$ cat src/rtl/motoro3_pwm_gen.sv
// motoro3_pwm_gen
//   Edge-aligned PWM generator for a 3-phase bridge with six-step commutation.
//   The PWM period, duty and commutation step are shadowed at each period
//   start. Each phase gets its own dead-time window whenever its drive role
//   changes.
//
// Ports
//   clk          system clock
//   rst          asynchronous, active-high reset
//   enable       run request; 0 forces all gates off
//   lcStep[3:0]  commutation step, 1..6 drive the bridge, anything else is safe-off
//   plLen[15:0]  PWM period in clk cycles (values below MIN_LEN are rejected)
//   pwDuty[15:0] PWM high time in clk cycles
//   pwmHi[2:0]   high-side gates {W,V,U}
//   pwmLo[2:0]   low-side gates {W,V,U}
//   periodStart  one-cycle pulse on the cnt==0 cycle of every period
//   lenErr       one-cycle pulse when a period reload is rejected
module motoro3_pwm_gen #(
  parameter int DEAD_CYC = 8,
  parameter int MIN_LEN  = 16
) (
  input  logic        clk,
  input  logic        rst,
  input  logic        enable,
  input  logic [3:0]  lcStep,
  input  logic [15:0] plLen,
  input  logic [15:0] pwDuty,
  output logic [2:0]  pwmHi,
  output logic [2:0]  pwmLo,
  output logic        periodStart,
  output logic        lenErr
);

  localparam int DW = $clog2(DEAD_CYC + 1);

  typedef enum logic {IDLE = 1'b0, RUN = 1'b1} state_t;
  // Drive role of a single phase
  typedef enum logic [1:0] {DRV_OFF = 2'd0, DRV_HI = 2'd1, DRV_LO = 2'd2} drv_t;

  state_t      state_q, state_d;
  logic [15:0] cnt_q, cnt_d;
  logic [15:0] len_sh_q, len_sh_d;
  logic [15:0] duty_sh_q, duty_sh_d;
  logic [3:0]  step_sh_q, step_sh_d;
  logic        period_start_q, period_start_d;
  logic        len_err_q, len_err_d;
  logic [2:0]  pwm_hi_q, pwm_hi_d;
  logic [2:0]  pwm_lo_q, pwm_lo_d;
  drv_t        req_q [3];
  drv_t        req_d [3];
  drv_t        req_s [3];
  logic [DW-1:0] dead_q [3];
  logic [DW-1:0] dead_d [3];

  logic        len_ok_s;
  logic [15:0] duty_clip_s;
  logic        run_s;
  logic        pwm_on_s;

  // Reload qualification and duty clipping against the incoming period
  always_comb begin
    len_ok_s    = (plLen >= 16'(MIN_LEN));
    duty_clip_s = (pwDuty < plLen) ? pwDuty : plLen;
  end

  // Period sequencer: state, counter, shadows and status pulses
  always_comb begin
    state_d        = state_q;
    cnt_d          = cnt_q;
    len_sh_d       = len_sh_q;
    duty_sh_d      = duty_sh_q;
    step_sh_d      = step_sh_q;
    period_start_d = 1'b0;
    len_err_d      = 1'b0;
    case (state_q)
      IDLE: begin
        cnt_d = 16'd0;
        if (enable) begin
          if (len_ok_s) begin
            len_sh_d       = plLen;
            duty_sh_d      = duty_clip_s;
            step_sh_d      = lcStep;
            period_start_d = 1'b1;
            state_d        = RUN;
          end else begin
            len_err_d = 1'b1;
          end
        end else begin
          state_d = IDLE;
        end
      end
      RUN: begin
        // Dropping enable beats a coincident reload
        if (!enable) begin
          state_d = IDLE;
          cnt_d   = 16'd0;
        end else if (cnt_q == (len_sh_q - 16'd1)) begin
          cnt_d          = 16'd0;
          period_start_d = 1'b1;
          if (len_ok_s) begin
            len_sh_d  = plLen;
            duty_sh_d = duty_clip_s;
            step_sh_d = lcStep;
          end else begin
            // Rejected reload: old shadows stay, period restarts anyway
            len_err_d = 1'b1;
          end
        end else begin
          cnt_d = cnt_q + 16'd1;
        end
      end
      default: begin
        state_d = IDLE;
        cnt_d   = 16'd0;
      end
    endcase
  end

  // Commutation decode: role of each phase from the shadowed step
  always_comb begin
    run_s    = (state_q == RUN) && enable;
    pwm_on_s = (cnt_q < duty_sh_q);
    for (int i = 0; i < 3; i++) begin
      req_s[i] = DRV_OFF;
    end
    if (run_s) begin
      case (step_sh_q)
        4'd1: begin req_s[0] = DRV_HI; req_s[1] = DRV_LO; end
        4'd2: begin req_s[0] = DRV_HI; req_s[2] = DRV_LO; end
        4'd3: begin req_s[1] = DRV_HI; req_s[2] = DRV_LO; end
        4'd4: begin req_s[1] = DRV_HI; req_s[0] = DRV_LO; end
        4'd5: begin req_s[2] = DRV_HI; req_s[0] = DRV_LO; end
        4'd6: begin req_s[2] = DRV_HI; req_s[1] = DRV_LO; end
        default: begin
          // Illegal steps are a silent safe-off
          req_s[0] = DRV_OFF;
        end
      endcase
    end else begin
      req_s[0] = DRV_OFF;
    end
  end

  // Per-phase dead time; hi and lo derive from one role so they are exclusive
  always_comb begin
    pwm_hi_d = 3'b000;
    pwm_lo_d = 3'b000;
    for (int i = 0; i < 3; i++) begin
      req_d[i]  = req_s[i];
      dead_d[i] = dead_q[i];
      if (req_s[i] != req_q[i]) begin
        // Going off needs no wait; any other change (re)opens the window
        if (req_s[i] == DRV_OFF) begin
          dead_d[i] = '0;
        end else begin
          dead_d[i] = DW'(DEAD_CYC - 1);
        end
      end else if (dead_q[i] != '0) begin
        dead_d[i] = dead_q[i] - {{(DW-1){1'b0}}, 1'b1};
      end else begin
        pwm_hi_d[i] = (req_s[i] == DRV_HI) && pwm_on_s;
        pwm_lo_d[i] = (req_s[i] == DRV_LO);
      end
    end
  end

  // State and output registers
  always_ff @(posedge clk or posedge rst) begin
    if (rst) begin
      state_q        <= IDLE;
      cnt_q          <= 16'd0;
      len_sh_q       <= 16'd0;
      duty_sh_q      <= 16'd0;
      step_sh_q      <= 4'd0;
      period_start_q <= 1'b0;
      len_err_q      <= 1'b0;
      pwm_hi_q       <= 3'b000;
      pwm_lo_q       <= 3'b000;
      for (int i = 0; i < 3; i++) begin
        req_q[i]  <= DRV_OFF;
        dead_q[i] <= '0;
      end
    end else begin
      state_q        <= state_d;
      cnt_q          <= cnt_d;
      len_sh_q       <= len_sh_d;
      duty_sh_q      <= duty_sh_d;
      step_sh_q      <= step_sh_d;
      period_start_q <= period_start_d;
      len_err_q      <= len_err_d;
      pwm_hi_q       <= pwm_hi_d;
      pwm_lo_q       <= pwm_lo_d;
      for (int i = 0; i < 3; i++) begin
        req_q[i]  <= req_d[i];
        dead_q[i] <= dead_d[i];
      end
    end
  end

  assign pwmHi       = pwm_hi_q;
  assign pwmLo       = pwm_lo_q;
  assign periodStart = period_start_q;
  assign lenErr      = len_err_q;

endmodule
$ cat config.mk
export PLATFORM = ihp-sg13g2
export DESIGN_NAME = motoro3_pwm_gen
export DESIGN_NICKNAME = d
export VERILOG_FILES = /design/src/rtl/motoro3_pwm_gen.sv
export SDC_FILE = /design/constraint.sdc
export NUM_CORES = 1
export LEC_CHECK = 0
export ABC_CLOCK_PERIOD_IN_PS = 2000
export BUFFER_PORTS_ARGS = -buffer_cell sg13g2_buf_2
export CAP_MARGIN = 0
export CORE_MARGIN = 17
export CORE_UTILIZATION = 54
export DETAILED_ROUTE_END_ITERATION = 10
export GPL_TIMING_DRIVEN = 1
export HOLD_SLACK_MARGIN = 0.12
export PLACE_DENSITY = 0.78
export SLEW_MARGIN = 20
export SYNTH_ARGS = -nofsm -noshare
export SYNTH_HDL_FRONTEND = slang
export SYNTH_SLANG_ARGS = --single-unit
$ cat constraint.sdc
create_clock -name clk -period 2 [get_ports clk]
set_input_delay 0.2 -clock clk [delete_from_list [all_inputs] [get_ports clk]]
set_output_delay 0.2 -clock clk [all_outputs]
set_load 0.05 [all_outputs]
$ cat ihp-sg13g2_excerpts/config.mk
# From ihp-sg13g2/config.mk (excerpt)
# A value set with ?= is a default, which the design's own settings replace.
export DONT_USE_CELLS += \
sg13g2_lgcp_1 \
sg13g2_sighold \
sg13g2_slgcp_1 \
sg13g2_dfrbp_2
export CORE_MARGIN ?= 17.5
export PLACE_DENSITY ?= 0.65
export MIN_ROUTING_LAYER    ?= Metal2
export MAX_ROUTING_LAYER    ?= Metal5
$ cat ihp-sg13g2_excerpts/tech.lef
# From ihp-sg13g2/lef/sg13g2_tech.lef (excerpt)
LAYER Metal2
  TYPE ROUTING ;
  DIRECTION VERTICAL ;
  PITCH 0.48 ;
  WIDTH 0.20 ;
END Metal2
LAYER Metal3
  TYPE ROUTING ;
  DIRECTION HORIZONTAL ;
  PITCH 0.42 ;
  WIDTH 0.20 ;
END Metal3
LAYER Metal4
  TYPE ROUTING ;
  DIRECTION VERTICAL ;
  PITCH 0.48 ;
  WIDTH 0.20 ;
END Metal4
LAYER Metal5
  TYPE ROUTING ;
  DIRECTION HORIZONTAL ;
  PITCH 0.42 ;
  WIDTH 0.20 ;
END Metal5
# From ihp-sg13g2/lef/sg13g2_stdcell.lef (excerpt)
SITE CoreSite
  CLASS CORE ;
  SIZE 0.48 BY 3.78 ;
END CoreSite
$ cat ihp-sg13g2_excerpts/setRC.tcl
# From ihp-sg13g2/setRC.tcl (excerpt)
# kohm/um and pF/um, for estimates until the routed wires are extracted.
set_layer_rc -layer Metal2 -resistance 2.53519E-03 -capacitance 1.69121E-04
set_layer_rc -layer Metal3 -resistance 1.54329E-03 -capacitance 1.82832E-04
set_layer_rc -layer Metal4 -resistance 6.31424E-04 -capacitance 1.66454E-04
set_layer_rc -layer Metal5 -resistance 6.84051E-04 -capacitance 8.57431E-05
set_wire_rc -signal -resistance 2.07259E-03 -capacitance 1.73072E-04
set_wire_rc -clock -resistance 2.48603E-03 -capacitance 1.44812E-04
$ cat ihp-sg13g2_excerpts/cells.lib
/* Excerpt of the cell library that the flow read, with its values unchanged. It holds, for a
   selection of cell families, the type with the most instances after synthesis of the first run.
   Some cells of the worst setup path after layout of the first run are included. Delay tables are
   given for some arcs of that path, cut to the rows and columns near its slews and loads. Where
   several tables fit an arc's edges, the slowest sets its delay; tables that set no delay on this
   path are left out. Everything else is left out. */
/* ihp-sg13g2/lib/sg13g2_stdcell_typ_1p20V_25C.lib */
library (sg13g2_stdcell_typ_1p20V_25C) {
  delay_model : table_lookup;
  capacitive_load_unit (1,pf);
  leakage_power_unit : "1pW";
  time_unit : "1ns";
  voltage_unit : "1V";
  nom_temperature : 25;
  nom_voltage : 1.2;
  operating_conditions (sg13g2_stdcell_typ_1p20V_25C) {
    process : 1;
    temperature : 25;
    voltage : 1.2;
  }
  lu_table_template (TIMING_DELAY_7x7ds1) {
    variable_1 : input_net_transition;
    variable_2 : total_output_net_capacitance;
  }
  cell (sg13g2_buf_4) {
    area : 14.5152;
    pin (X) {
      direction : "output";
      function : "A";
      timing () {
        related_pin : "A";
        timing_sense : positive_unate;
        timing_type : combinational;
        cell_rise (TIMING_DELAY_7x7ds1) {
          index_1 ("0.174, 0.3294");
          index_2 ("0.001, 0.0936");
          values ( \
            "0.142069, 0.221334", \
            "0.186016, 0.270647" \
          );
        }
      }
    }
    pin (A) {
      direction : "input";
      capacitance : 0.00370215;
    }
  }
  cell (sg13g2_dfrbpq_1) {
    area : 48.9888;
    cell_leakage_power : 510.516;
    pin (Q) {
      direction : "output";
      function : "IQ";
    }
    pin (CLK) {
      direction : "input";
      capacitance : 0.00276968;
    }
    pin (D) {
      direction : "input";
      capacitance : 0.00141962;
    }
    pin (RESET_B) {
      direction : "input";
      capacitance : 0.00508666;
    }
    ff (IQ,IQN) {
      clear : "RESET_B'";
      clocked_on : "CLK";
      next_state : "D";
    }
  }
  cell (sg13g2_dfrbpq_2) {
    area : 50.8032;
    pin (Q) {
      direction : "output";
      function : "IQ";
      timing () {
        related_pin : "CLK";
        timing_sense : non_unate;
        timing_type : rising_edge;
        cell_fall (TIMING_DELAY_7x7ds1) {
          index_1 ("0.0186, 0.0966");
          index_2 ("0.001, 0.0468");
          values ( \
            "0.166796, 0.229169", \
            "0.204373, 0.266674" \
          );
        }
      }
    }
    pin (CLK) {
      direction : "input";
      capacitance : 0.00277906;
    }
    pin (D) {
      direction : "input";
      capacitance : 0.00142328;
    }
    pin (RESET_B) {
      direction : "input";
      capacitance : 0.00513072;
    }
    ff (IQ,IQN) {
      clear : "RESET_B'";
      clocked_on : "CLK";
      next_state : "D";
    }
  }
  cell (sg13g2_inv_1) {
    area : 5.4432;
    cell_leakage_power : 63.0032;
    pin (Y) {
      direction : "output";
      function : "!(A)";
    }
    pin (A) {
      direction : "input";
      capacitance : 0.00286745;
    }
  }
  cell (sg13g2_mux2_2) {
    area : 19.9584;
    cell_leakage_power : 309.292;
    pin (X) {
      direction : "output";
      function : "(!S*A0)+(S*A1)";
      timing () {
        related_pin : "S";
        timing_sense : negative_unate;
        timing_type : combinational;
        when : "(A0 * !A1)";
        cell_fall (TIMING_DELAY_7x7ds1) {
          index_1 ("0.0186, 0.0966, 0.174");
          index_2 ("0.001, 0.0468");
          values ( \
            "0.15996, 0.238554", \
            "0.193317, 0.272163", \
            "0.214624, 0.293276" \
          );
        }
      }
    }
    pin (A0) {
      direction : "input";
      capacitance : 0.00277208;
    }
    pin (A1) {
      direction : "input";
      capacitance : 0.00287527;
    }
    pin (S) {
      direction : "input";
      capacitance : 0.00504218;
    }
  }
  cell (sg13g2_nand2b_1) {
    area : 9.072;
    cell_leakage_power : 128.618;
    pin (Y) {
      direction : "output";
      function : "!(!A_N*B)";
    }
    pin (A_N) {
      direction : "input";
      capacitance : 0.00224218;
    }
    pin (B) {
      direction : "input";
      capacitance : 0.00302537;
    }
  }
  cell (sg13g2_nand3_1) {
    area : 9.072;
    pin (Y) {
      direction : "output";
      function : "!(A*B*C)";
      timing () {
        related_pin : "B";
        timing_sense : negative_unate;
        timing_type : combinational;
        cell_fall (TIMING_DELAY_7x7ds1) {
          index_1 ("0.174, 0.3294");
          index_2 ("0.001, 0.0234");
          values ( \
            "0.0964369, 0.254611", \
            "0.119542, 0.308527" \
          );
        }
      }
    }
    pin (A) {
      direction : "input";
      capacitance : 0.00287977;
    }
    pin (B) {
      direction : "input";
      capacitance : 0.00300949;
    }
    pin (C) {
      direction : "input";
      capacitance : 0.00297917;
    }
  }
  cell (sg13g2_nor2_1) {
    area : 7.2576;
    cell_leakage_power : 82.9235;
    pin (Y) {
      direction : "output";
      function : "!(A+B)";
    }
    pin (A) {
      direction : "input";
      capacitance : 0.00304068;
    }
    pin (B) {
      direction : "input";
      capacitance : 0.00291906;
    }
  }
  cell (sg13g2_nor4_2) {
    area : 21.7728;
    pin (Y) {
      direction : "output";
      function : "!(A+B+C+D)";
      timing () {
        related_pin : "C";
        timing_sense : negative_unate;
        timing_type : combinational;
        cell_rise (TIMING_DELAY_7x7ds1) {
          index_1 ("0.0186, 0.0966, 0.174");
          index_2 ("0.001, 0.0468");
          values ( \
            "0.0914896, 0.366506", \
            "0.115165, 0.392629", \
            "0.13108, 0.416917" \
          );
        }
      }
    }
    pin (A) {
      direction : "input";
      capacitance : 0.00575888;
    }
    pin (B) {
      direction : "input";
      capacitance : 0.00571716;
    }
    pin (C) {
      direction : "input";
      capacitance : 0.00567206;
    }
    pin (D) {
      direction : "input";
      capacitance : 0.00553397;
    }
  }
}
* Word-level counts from Yosys, hierarchy flattened
Index checks and enable logic that the tools add are counted.
** Operators by class
- Reductions and logical operators :: 20
- Multiplexer cells :: 57
- Bitwise operators :: 1
- Equal/unequal tests :: 19
- Add/subtract/negate cells :: 5
- $lt $le $gt $ge :: 3
** Operators with widths (count)
- $mux W16 :: 11
- $pmux W16 S2 :: 3
- $mux W4 :: 11
- $lt A16 B16 Y1 :: 2
- $mux W1 :: 21
- $add A16 B1 Y16 const B :: 1
- $eq A16 B16 Y1 :: 1
- $ge A16 B5 Y1 const B :: 1
- $sub A16 B1 Y16 const B :: 1
- $eq A4 B3 Y1 const B :: 3
- $pmux W2 S2 :: 3
- $reduce_bool A4 Y1 :: 3
- $reduce_or A2 Y1 :: 6
- $sub A4 B1 Y4 const B :: 3
- $mux W3 :: 3
- $eq A4 B2 Y1 const B :: 2
- $pmux W4 S2 :: 1
- $eq A2 B1 Y1 const B :: 3
- $eq A2 B2 Y1 const B :: 3
- $logic_not A2 Y1 :: 3
- $ne A2 B2 Y1 :: 3
- $pmux W1 S2 :: 3
- $reduce_bool A2 Y1 :: 3
- $eq A4 B1 Y1 const B :: 1
- other kinds (6) :: 10
** Word-level totals
- Output and inout bits :: 8
- Bits of input ports :: 39
- Word-level logic and storage cells :: 120
- Register bits :: 79

* Logic depth before layout (Yosys ltp)
Gate-level depths: netlist of the first run.
- Depth in word-level cells :: 8
- Gate-level depth with buffers :: 11
- Mapped depth without buffers :: 7

* Worst setup path before layout of the first run
Ideal clock, no wire load.
- Path kind :: flip-flop to flip-flop
- Start :: register len_sh_q[1]
- End :: register step_sh_q[0]
- Setup slack :: 0.068 ns
- Cell stages (with the launch flop) :: 12
- Buffers on the path :: 4
- Data arrival time :: 1.809 ns
- Cells stage by stage :: dfrbpq_1 buf_8 or4_1 buf_4 nor4_1 mux2_2 nor4_1 nand4_1 a221oi_1 buf_8 buf_16 mux2_2
** On the way
- Cells in the longest elaborated chain, start to end :: 4
** Ends and longest elaborated chain
- from (decl) :: RTL line 42 : logic [15:0] len_sh_q, len_sh_d;
- from (signal assigned) :: RTL line 186 : len_sh_q <= len_sh_d;
- $sub A16 B1 Y16 :: RTL line 97 : end else if (cnt_q == (len_sh_q - 16'd1)) begin
- $eq A16 B16 Y1 :: RTL line 97
- $ne A2 B1 Y1 (no source line)
- $reduce_and A3 Y1 (no source line)
- to (signal assigned) :: RTL line 188 : step_sh_q <= step_sh_d;
- to (decl) :: RTL line 44 : logic [3:0] step_sh_q, step_sh_d;
Every way passes these cells.
A chain may end at the register's enable or synchronous reset.

* Worst setup path in the final report of the first run
- Start :: register len_sh_q[0]
- End :: register len_sh_q[7]
** On the way
- Cells in the longest elaborated chain, start to end :: 4
** Ends and longest elaborated chain (RTL line)
- $sub A16 B1 Y16 :: 97
- $eq A16 B16 Y1 :: 97
- $ne A2 B1 Y1 (no source line)
- $reduce_and A3 Y1 (no source line)
Every way passes these cells.

* Use of the excerpt's cells after synthesis of the first run
** Cells by type
- dfrbpq_1 :: count 79, area 3870.1 um2
- mux2_2 :: count 36, area 718.5 um2
- inv_1 :: count 36, area 196.0 um2
- nor2_1 :: count 35, area 254.0 um2
- nand2b_1 :: count 32, area 290.3 um2
- nand3_1 :: count 11, area 99.8 um2
- buf_4 :: count 3, area 43.5 um2
- nor4_2 :: count 1, area 21.8 um2
- other types (27) :: count 285, area 3369.0 um2
- all cells :: count 518, area 8863.0 um2

* Cell delays on the worst setup path of the routed design of the first run
Loads are pin plus wire capacitance. Wire resistance can move a delay away from a plain table lookup.
** Start of the path
- Path kind :: flip-flop to flip-flop
- Launch clock arrival :: 0.3264 ns
** Arcs
- dfrbpq_2 :: pins CLK -> Q, edge in and out rise -> fall, input wire delay 0.0000 ns, input slew 0.0317 ns, output load 0.0132 pF, arc delay 0.1896 ns, arrival at the output 0.5160 ns
- or4_1 :: pins B -> X, edge in and out fall -> fall, input wire delay 0.0002 ns, input slew 0.0334 ns, output load 0.0156 pF, arc delay 0.2431 ns, arrival at the output 0.7592 ns
- buf_8 :: pins A -> X, edge in and out fall -> fall, input wire delay 0.0002 ns, input slew 0.0833 ns, output load 0.0233 pF, arc delay 0.1018 ns, arrival at the output 0.8611 ns
- nor4_2 :: pins C -> Y, edge in and out fall -> rise, input wire delay 0.0004 ns, input slew 0.0260 ns, output load 0.0169 pF, arc delay 0.1892 ns, arrival at the output 1.0508 ns
- nand3_1 :: pins B -> Y, edge in and out rise -> fall, input wire delay 0.0002 ns, input slew 0.1951 ns, output load 0.0060 pF, arc delay 0.1356 ns, arrival at the output 1.1866 ns
- mux2_2 :: pins S -> X, edge in and out fall -> rise, input wire delay 0.0000 ns, input slew 0.0909 ns, output load 0.0078 pF, arc delay 0.1701 ns, arrival at the output 1.3567 ns
- nand4_1 :: pins D -> Y, edge in and out rise -> fall, input wire delay 0.0001 ns, input slew 0.0394 ns, output load 0.0088 pF, arc delay 0.1518 ns, arrival at the output 1.5086 ns
- a221oi_1 :: pins B1 -> Y, edge in and out fall -> rise, input wire delay 0.0001 ns, input slew 0.1440 ns, output load 0.0100 pF, arc delay 0.2174 ns, arrival at the output 1.7261 ns
- buf_4 :: pins A -> X, edge in and out rise -> rise, input wire delay 0.0001 ns, input slew 0.1880 ns, output load 0.0361 pF, arc delay 0.1760 ns, arrival at the output 1.9022 ns
- buf_1 :: pins A -> X, edge in and out rise -> rise, input wire delay 0.0005 ns, input slew 0.0568 ns, output load 0.0108 pF, arc delay 0.0947 ns, arrival at the output 1.9974 ns
- buf_8 :: pins A -> X, edge in and out rise -> rise, input wire delay 0.0002 ns, input slew 0.0530 ns, output load 0.0189 pF, arc delay 0.0796 ns, arrival at the output 2.0771 ns
- mux2_2 :: pins S -> X, edge in and out rise -> fall, input wire delay 0.0002 ns, input slew 0.0242 ns, output load 0.0047 pF, arc delay 0.1686 ns, arrival at the output 2.2460 ns
** End of the path
- Data arrival time :: 2.2460 ns
- Data required time :: 2.2118 ns
- Setup slack :: -0.0342 ns

==> flow_summary.toml, run 1 <==
[worst_setup_path]
worstPathArrival_ns = 2.25
timing.critical_path.to_type = "register"
cp-start-kind = "register"
worstRegToRegCells = 11
required_ns = 2.21
crit_type = "reg -> reg"
crit_fanout = 4

[place]
globalplace.congestion = 0.516
port_buffers = 46
dp_cells = 574
detailed_place.area_um2 = 9210
place_ws_ns = -0.0565
dp_hpwl_mm = 11.6

[floorplanning]
fp.dieArea_um2 = 26300
start_util_pct = 55.7
nWellTaps = 0
core_um2 = 15900
chipWidth_um = 162
die_h_um = 162
fp-row-count = 33
io_pins = 47

[yosys]
synth_top_area_share_pct = 43.7
ys_ff_latch = 79
syn_area_um2 = 8860
synth_top_area_cell = "dfrbpq_1"
yosysMostFrequentCell = "dfrbpq_1"
yosys-top-cells-count = "dfrbpq_1 (79), inv_1 (36), mux2_2 (36)"
syn_avg_cell_area_um2 = 17.1
synthTopCellsByArea = "dfrbpq_1 (44%), mux2_2 (8.1%), mux2_1 (5.1%)"
synth_cells = 518
synth_seq_area_share_pct = 43.7
synth_comb_area_leader = "simple AND/OR/NAND/NOR gates"
synth_compound_area_share_pct = 7.65
synth_ff_type = "dfrbpq_1"
yosys.area_share.simple_pct = 22.0
synth_nets = 557
synthMuxAreaShare_pct = 13.2
ys_warn_count = 1
synth_xor_area_share_pct = 5.90
synth_cell_types = 35

[run_status]
status = "finished, violations left"
violations = "fanout limit, setup timing"

[sta]
max_freq_ghz = 0.492
drv_fanout = 1
setup_viol = 24
fin_worst_skew_ns = 0.00428
report.final.slew_viol_count = 0
setup_ws_ns = -0.0342
tns_ns = -0.403
post-route-period-util_pct = 102
worstMarginPinSlew_ns = 0.344
rsz0062_at_grt = "yes"
maxSlewHeadroom_pct = 86.3
min_period_ns = 2.03
hold_violations = 0

[cells_and_area]
drive_gt1_share_pct = 20.0
syn_to_final_growth_pct = 14.8
nets = 665
diodes = 0
final_cells = 625
fin_area_um2 = 10200

[worst_hold_path]
hold_depth = 3
hp-class = "in -> reg"

[clocking]
clock-root-buffer = "buf_4"
cts.sinks = 79
h-tree-depth = 4
tritoncts = "done"
cts.clk_slew.worst_paths_ns = 0.03
clock_latency_ns = 0.33
clk_path_buf_depth = 2
cts_buffers = 17

[grt]
track_usage_pct = 7.98
antenna_found_initial = 0
grt_max_degree = 17
grt_pass1_wl_mm = 24.4
overflow = 0
grt_pass1_vias = 4038

[route]
vias = 4001
via_per_inst = 6.40
drtAntennaViolNets = 0
drt-pass1-iter-count = 4
first_iter_violations = 306
drt_wl_total_mm = 15.0
wl_per_cell_um = 24.0
drcViolationCount = 0

[power]
power.leakage_nw = 435
combPwrFrac_pct = 17.2
p_int_mw = 3.42
seqPwrFrac_pct = 59.6
power_density_nw_per_um2 = 418
share_clk_of_total_power_pct = 23.2
switchingPower_mw = 0.833
vdd_ir_drop_max_uv = 5060
p_sw_share_pct = 19.6

[job]
drv_cap = 0
cells by family after synthesis:
group / after synthesis
AOI/OAI and AO/OA: 66
xor gates and xnor gates: 36
buffers and inverters: 69
DFF: 79
muxes: 61
and+or+nand+nor: 207
metrics by stage:
step | hold slack, ns | util (%) | power [mW]
floorplan | 0.260 | - | 3.09
global placement | 0.269 | 57.8 | 3.19
detailed placement | 0.276 | 57.8 | 3.22
CTS | 0.150 | 62.9 | 4.25
global route | 0.151 | 63.9 | 4.44
finish | 0.168 | 63.9 | 4.25
layout by cell type, fill, tap and decap left out, types with 19 or more instances in the layout:
cell,instances
mux2_2,36
nor3_1,20
buf_8,23
nand2_1,19
o21ai_1,27
xnor2_1,19
nor2b_1,22
inv_1,37
buf_1,42
buf_2,46
mux2_1,25
dfrbpq_1,74
nor2_1,35
dlygate4sd3_1,21
nand2b_1,32
power groups by stage:
| stage | Combinational, mW | Sequential [mW] | Clock [mW] |
|---|---|---|---|
| floorplan | 0.575 | 2.52 | 0 |
| global placement | 0.644 | 2.55 | 0 |
| detailed placement | 0.670 | 2.55 | 0 |
| CTS | 0.709 | 2.53 | 1.01 |
| global route | 0.807 | 2.55 | 1.08 |
| finish | 0.732 | 2.53 | 0.987 |
worst paths after layout:
path	startpoint	to	slack, ns
worst max-delay path	len_sh_q[0]	len_sh_q[7]	-0.03
max in group asynchronous	rst	len_sh_q[5]	1.24
worst min-delay path	pwDuty[0]	duty_sh_q[0]	0.17
worst min register to register	dead_q[11]	dead_q[11]	0.29
worst max register to register	len_sh_q[0]	len_sh_q[7]	-0.03
min in group asynchronous	rst	cnt_q[14]	0.21
flip-flops by register name (all words and copies together), names as in the netlist:
register	count
periodStart	1
step_sh_q	4
state_q	1
duty_sh_q	16
pwmHi	3
pwmLo	3
cnt_q	16
len_sh_q	16
dead_q	12
lenErr	1
req_q	6
layout make-up:
class	instances	area, um2
fillers	763	5750
multi-input cells	370	4320
flip-flops and latches	79	3880
repair buffers	122	1380
clock buffers	17	392
inverters	36	196
clock inverters	1	5.44
critical path, cell delays in order (launching register included):
cell	delay, ns
dfrbpq_2	0.19
or4_1	0.24
buf_8	0.10
nor4_2	0.19
nand3_1	0.14
mux2_2	0.17
nand4_1	0.15
a221oi_1	0.22
buf_4	0.18
buf_1	0.09
buf_8	0.08
mux2_2	0.17
metal layers:
metal | routed length, um | part of all wire (%) | global-route usage, % | vias to the layer above
Metal1 | - | - | - | 2071
Metal4 | 772 | 5.2 | 0.261 | 0
Metal5 | 0 | 0 | 0 | -
Metal2 | 7910 | 53 | 20.6 | 1770
Metal3 | 6300 | 42 | 12.1 | 160
what timing repair did:
item                                    in CTS  in global routing
endpoints found under the setup margin      18                 51
pin swaps                                    4                  4
setup buffers                                9                  7
hold buffers                                21                  0
gates resized for setup                      4                 16
hold endpoints to repair                    22                  0
No activity file was read; power rests on OpenSTA's default activity.
==> inputs of run 2 (changes only) <==
--- a/config.mk
+++ b/config.mk
@@ -9,11 +9,11 @@
 export BUFFER_PORTS_ARGS = -buffer_cell sg13g2_buf_2
 export CAP_MARGIN = 0
 export CORE_MARGIN = 17
-export CORE_UTILIZATION = 54
+export CORE_UTILIZATION = 50
 export DETAILED_ROUTE_END_ITERATION = 10
 export GPL_TIMING_DRIVEN = 1
 export HOLD_SLACK_MARGIN = 0.12
-export PLACE_DENSITY = 0.78
+export PLACE_DENSITY = 0.73
 export SLEW_MARGIN = 20
 export SYNTH_ARGS = -nofsm -noshare
 export SYNTH_HDL_FRONTEND = slang
==> run 2 against run 1 <==
  * The flow finishes with violations (fanout limit)
  * Via count decreased by 1.5%
  * Global-route usage shrank 0.37 points
  * Sequential share of layout area fell by 0.37 points
  * Register-to-register slack improved by 0.07 ns
  * Final cell count rose by 1.3%
  * Sequential power hardly changed
  * Design area grew 0.84%
  * Combinational power grew 1%
  * Die area up 6.3%
  * Fmax is 3.3% higher
  * Clock skew down 0.0013 ns
  * Critical path depth rose by 2
  * Critical endpoint is now len_sh_q[6]
  * Highest routed layer unchanged
==> flow_summary.toml, run 2 (same netlist as run 1, synthesis figures left out) <==
[sta]
drv_fanout = 1
fin_worst_skew_ns = 0.00299
worstMarginPinSlew_ns = 0.360
min_period_ns = 1.97
setup_ws_ns = 0.0308
max_freq_ghz = 0.508
maxSlewHeadroom_pct = 85.7
setup_viol = 0
hold_violations = 0
report.final.slew_viol_count = 0
post-route-period-util_pct = 98.5
rsz0062_at_grt = "yes"

[grt]
overflow = 0
antenna_found_initial = 0
grt_max_degree = 17
track_usage_pct = 7.61
grt_pass1_wl_mm = 24.8
grt_pass1_vias = 3948

[cells_and_area]
nets = 673
final_cell_mix = "dfrbpq_1 (77), buf_2 (51), buf_1 (48)"
syn_to_final_growth_pct = 15.7
drive_gt1_share_pct = 20.1
final_cells = 633
layout_commonest_cell = "dfrbpq_1"
top_regs = "cnt_q (16), duty_sh_q (16), len_sh_q (16)"
diodes = 0

[place]
globalplace.congestion = 0.512
port_buffers = 46
place_ws_ns = -0.265
dp_cells = 579
dp_hpwl_mm = 11.5

[clocking]
cts.clk_slew.worst_paths_ns = 0.03
tritoncts = "done"
cts.sinks = 79
clk_path_buf_depth = 2
cts_buffers = 17
clock_latency_ns = 0.33
clock-root-buffer = "buf_4"
h-tree-depth = 4

[run_status]
status = "finished, violations left"
violations = "fanout limit"

[route]
drcViolationCount = 0
drt-pass1-iter-count = 4
drt_wl_total_mm = 15.2
dr_wl_metal4_um = 405
vias = 3939
first_iter_violations = 175
drtAntennaViolNets = 0
wl_per_cell_um = 24.0
via_per_inst = 6.22
route.metal3.wl_mm = 6.45
wl_metal2_mm = 8.33
top_layer = "Metal4"

[worst_setup_path]
cp-start-kind = "register"
crit_fanout = 6
worstPathArrival_ns = 2.19
required_ns = 2.22
crit_type = "reg -> reg"
timing.critical_path.to_type = "register"

[job]
drv_cap = 0

[power]
power.leakage_nw = 493
power_density_nw_per_um2 = 415
vdd_ir_drop_max_uv = 10200

[floorplanning]
io_pins = 47
core_um2 = 17000
die_h_um = 167
chipWidth_um = 167
fp.dieArea_um2 = 27900
nWellTaps = 0
start_util_pct = 52.1
fp-row-count = 34

[worst_hold_path]
hp-class = "in -> reg"
-- run 2: changes by cell type in the layout (fill, tap and decap cells not counted), sizes merged --
cell | before | now
buf | 118 | 126
-- run 2: critical path, stage by stage (launching register included) --
cell      delay, ns
dfrbpq_2       0.20
or4_1          0.23
buf_8          0.10
nor4_2         0.14
buf_2          0.14
buf_1          0.07
nand2_1        0.06
nand4_1        0.05
nand4_1        0.17
a221oi_1       0.20
buf_2          0.16
buf_2          0.10
buf_8          0.08
mux2_2         0.17
-- run 2: path summary, 6_finish.rpt --
| check | start | endpoint | slack (ns) | depth (start not counted) |
|---|---|---|---|---|
| worst max-delay path | len_sh_q[0] | len_sh_q[6] | 0.03 | 13 |
| worst min-delay path | pwDuty[1] | duty_sh_q[1] | 0.16 | 3 |
| worst max register to register | len_sh_q[0] | len_sh_q[6] | 0.03 | 13 |
| worst min register to register | dead_q[11] | dead_q[11] | 0.29 | 1 |
| max in group asynchronous | rst | duty_sh_q[2] | 1.30 | 4 |
| min in group asynchronous | rst | duty_sh_q[10] | 0.37 | 3 |
-- run 2: area by class of cell --
type                       instances  area (um2)
timing repair buffer             130        1440
multi-input combinational        370        4350
inverter                          36         196
sequential                        79        3870
fill                             878        6770
clock buffer                      17         392
clock inverter                     1        5.44
-- run 2: through the flow --
step	hold WS, ns	utilization [%]	power, mW	area, um2	setup TNS, ns
2_1_floorplan	0.260	-	3.09	8860	0
3_3_place_gp	0.270	53.8	3.19	9160	0
3_5_place_dp	0.278	53.8	3.23	9170	-3.40
4_1_cts	0.121	58.9	4.25	10000	0
5_1_grt	0.138	60.3	4.45	10300	-1.92
6_report	0.160	60.3	4.26	10300	0
-- run 2: where the power goes --
group | total [mW] | switching [mW] | internal (mW)
Combinational | 0.740 | 0.328 | 0.411
Sequential | 2.53 | 0.123 | 2.41
Clock | 0.991 | 0.387 | 0.604
-- run 2: routing by layer --
layer   up-vias  track usage [%]
Metal1     2083                -
Metal2     1780             20.4
Metal3       76             11.1
Metal4        0           0.0163
Metal5        -                0
-- run 2: repair_timing --
item                                    4_1_cts  5_1_grt
endpoints found under the setup margin       31       53
hold endpoints to repair                     21        1
pin swaps                                     6        8
setup buffers                                15        5
gates resized for setup                       6       25
hold buffers                                 20        1
==> inputs of run 3 (changes only) <==
--- a/config.mk
+++ b/config.mk
@@ -8,12 +8,12 @@
 export ABC_CLOCK_PERIOD_IN_PS = 2000
 export BUFFER_PORTS_ARGS = -buffer_cell sg13g2_buf_2
 export CAP_MARGIN = 0
-export CORE_MARGIN = 17
 export CORE_UTILIZATION = 50
 export DETAILED_ROUTE_END_ITERATION = 10
 export GPL_TIMING_DRIVEN = 1
 export HOLD_SLACK_MARGIN = 0.12
 export PLACE_DENSITY = 0.73
+export RECOVER_POWER = 100
 export SLEW_MARGIN = 20
 export SYNTH_ARGS = -nofsm -noshare
 export SYNTH_HDL_FRONTEND = slang
==> run 3 against run 2 <==
  * Global-route usage decreased by 0.52 points
  * Largest power group unchanged
  * Combinational power fell by 3.5%
  * Clock skew up 0.0021 ns
  * Sequential share of layout area rose by 0.68 points
  * Power fell by 0.34%
  * Clock-buffer cell count is the same
  * Sequential power hardly changed
  * Non-clock buffer count shrank 11
  * First-iteration DRC count is 45% higher
  * The flow still finishes with violations (fanout limit)
==> flow_summary.toml, run 3 (same netlist as run 1, synthesis figures left out) <==
[power]
vdd_ir_drop_max_uv = 5540
power.leakage_nw = 501
power_density_nw_per_um2 = 422

[cells_and_area]
final_cell_mix = "dfrbpq_1 (78), buf_1 (52), buf_2 (38)"
diodes = 0
nFillCells = 875
top_regs = "cnt_q (16), duty_sh_q (16), len_sh_q (16)"
syn_to_final_growth_pct = 13.6
layout_commonest_cell = "dfrbpq_1"
fin_area_um2 = 10100
multi_input_area_um2 = 4380
nets = 662
ff_latch_area_um2 = 3870
drive_gt1_share_pct = 18.2

[sta]
post-route-period-util_pct = 99.6
tns_ns = 0
report.final.slew_viol_count = 0
fin_worst_skew_ns = 0.00506
rsz0062_at_grt = "yes"
hold_violations = 0
setup_viol = 0
maxSlewHeadroom_pct = 87.0
drv_fanout = 1
min_period_ns = 1.99
max_freq_ghz = 0.502
worstMarginPinSlew_ns = 0.326

[route]
vias = 3834
drt_wl_total_mm = 14.7
wl_per_cell_um = 23.6
first_iter_violations = 253
drcViolationCount = 0
drtAntennaViolNets = 0
via_per_inst = 6.16
drt-pass1-iter-count = 4

[worst_setup_path]
worstPathArrival_ns = 2.21
crit_fanout = 6
crit_type = "reg -> reg"
path_buf_inv = 4
timing.critical_path.to_type = "register"
crit_path_cell_trace = "or4_1 -> buf_1 -> nor3_2 -> mux2_2 -> nand3_1 -> nand4_1 -> a221oi_1 -> buf_4 -> buf_8 -> buf_8 -> mux2_2"
critical-path-max-stage-delay_ns = 0.27
required_ns = 2.21
critPathSlowestCell = "or4_1"
crit_family = "simple AND/OR/NAND/NOR gates"
cp-start-kind = "register"

[floorplanning]
fp.dieArea_um2 = 28300
core_um2 = 17000
fp-row-count = 34
chipWidth_um = 168
nWellTaps = 0
die_h_um = 168
io_pins = 47
start_util_pct = 52.1

[grt]
antenna_found_initial = 0
track_usage_pct = 7.09
overflow = 0
grt_pass1_vias = 3766
grt_pass1_wl_mm = 23.3
grt_max_degree = 17

[clocking]
cts.sinks = 79
clock-root-buffer = "buf_4"
clock_latency_ns = 0.33
cts_buffers = 17
tritoncts = "done"
h-tree-depth = 4
clk_path_buf_depth = 2
cts.clk_slew.worst_paths_ns = 0.03

[place]
globalplace.congestion = 0.501
port_buffers = 46
dp_hpwl_mm = 11.2
detailed_place.area_um2 = 9150

[job]
drv_cap = 0

[worst_hold_path]
hp-class = "in -> reg"

[run_status]
status = "finished, violations left"
violations = "fanout limit"
run 3: path summary, 6_finish.rpt:
check,startpoint,endpoint,slack [ns],depth (start not counted)
max,len_sh_q[0],duty_sh_q[8],0.008,11
min,pwDuty[1],duty_sh_q[1],0.17,3
max reg2reg,len_sh_q[0],duty_sh_q[8],0.008,11
min reg2reg,dead_q[11],dead_q[11],0.29,1
max in group asynchronous,rst,dead_q[5],1.26,4
min in group asynchronous,rst,cnt_q[9],0.19,2
run 3: worst reg2reg max path, delay by kind of cell (launching register included):
family | cells | stage delay (ns)
DFF | 1 | 0.19
muxes | 2 | 0.40
and+or+nand+nor | 4 | 0.66
buffers and inverters | 4 | 0.43
AOI/OAI and AO/OA | 1 | 0.21
run 3: per-stage QoR:
stage	worst slack, ns	total power, mW	std cells	utilization, %	hold slack (ns)
2_1_floorplan	0.0680	3.09	518	-	0.260
3_3_place_gp	0.000719	3.19	572	53.8	0.269
3_5_place_dp	-0.0950	3.22	572	53.8	0.281
4_1_cts	0.00855	4.25	618	58.6	0.157
5_1_grt	-0.0583	4.42	622	59.2	0.155
6_report	0.00763	4.25	622	59.2	0.172
run 3: report_power, final:
part | internal, mW | switching, mW
combinational | 0.395 | 0.320
clock | 0.604 | 0.400
sequential | 2.41 | 0.122
total | 3.40 | 0.842
run 3: repair_timing:
action / CTS / global route
resized for setup: 2 / 12
hold endpoints to repair: 22 / 0
setup buffers: 7 / 5
pin swaps: 4 / 8
setup endpoints to repair: 26 / 53
hold buffers: 21 / 0
run 3: layout make-up:
class,count,share of cell area [%]
repair buffers,119,12.2
clock inverters,1,0.0540
multi-input cells,370,43.5
flip-flops and latches,79,38.4
inverters,36,1.95
clock buffers,17,3.89
run 3: per-layer routing:
metal   up-vias  wire [um]  part of all wire, %  GRT usage (%)
Metal1     2058          -                    -              -
Metal2     1688       7990                   54           18.5
Metal3       88       6260                   43           10.8
Metal4        0        443                  3.0              0
Metal5        -          0                    0              0
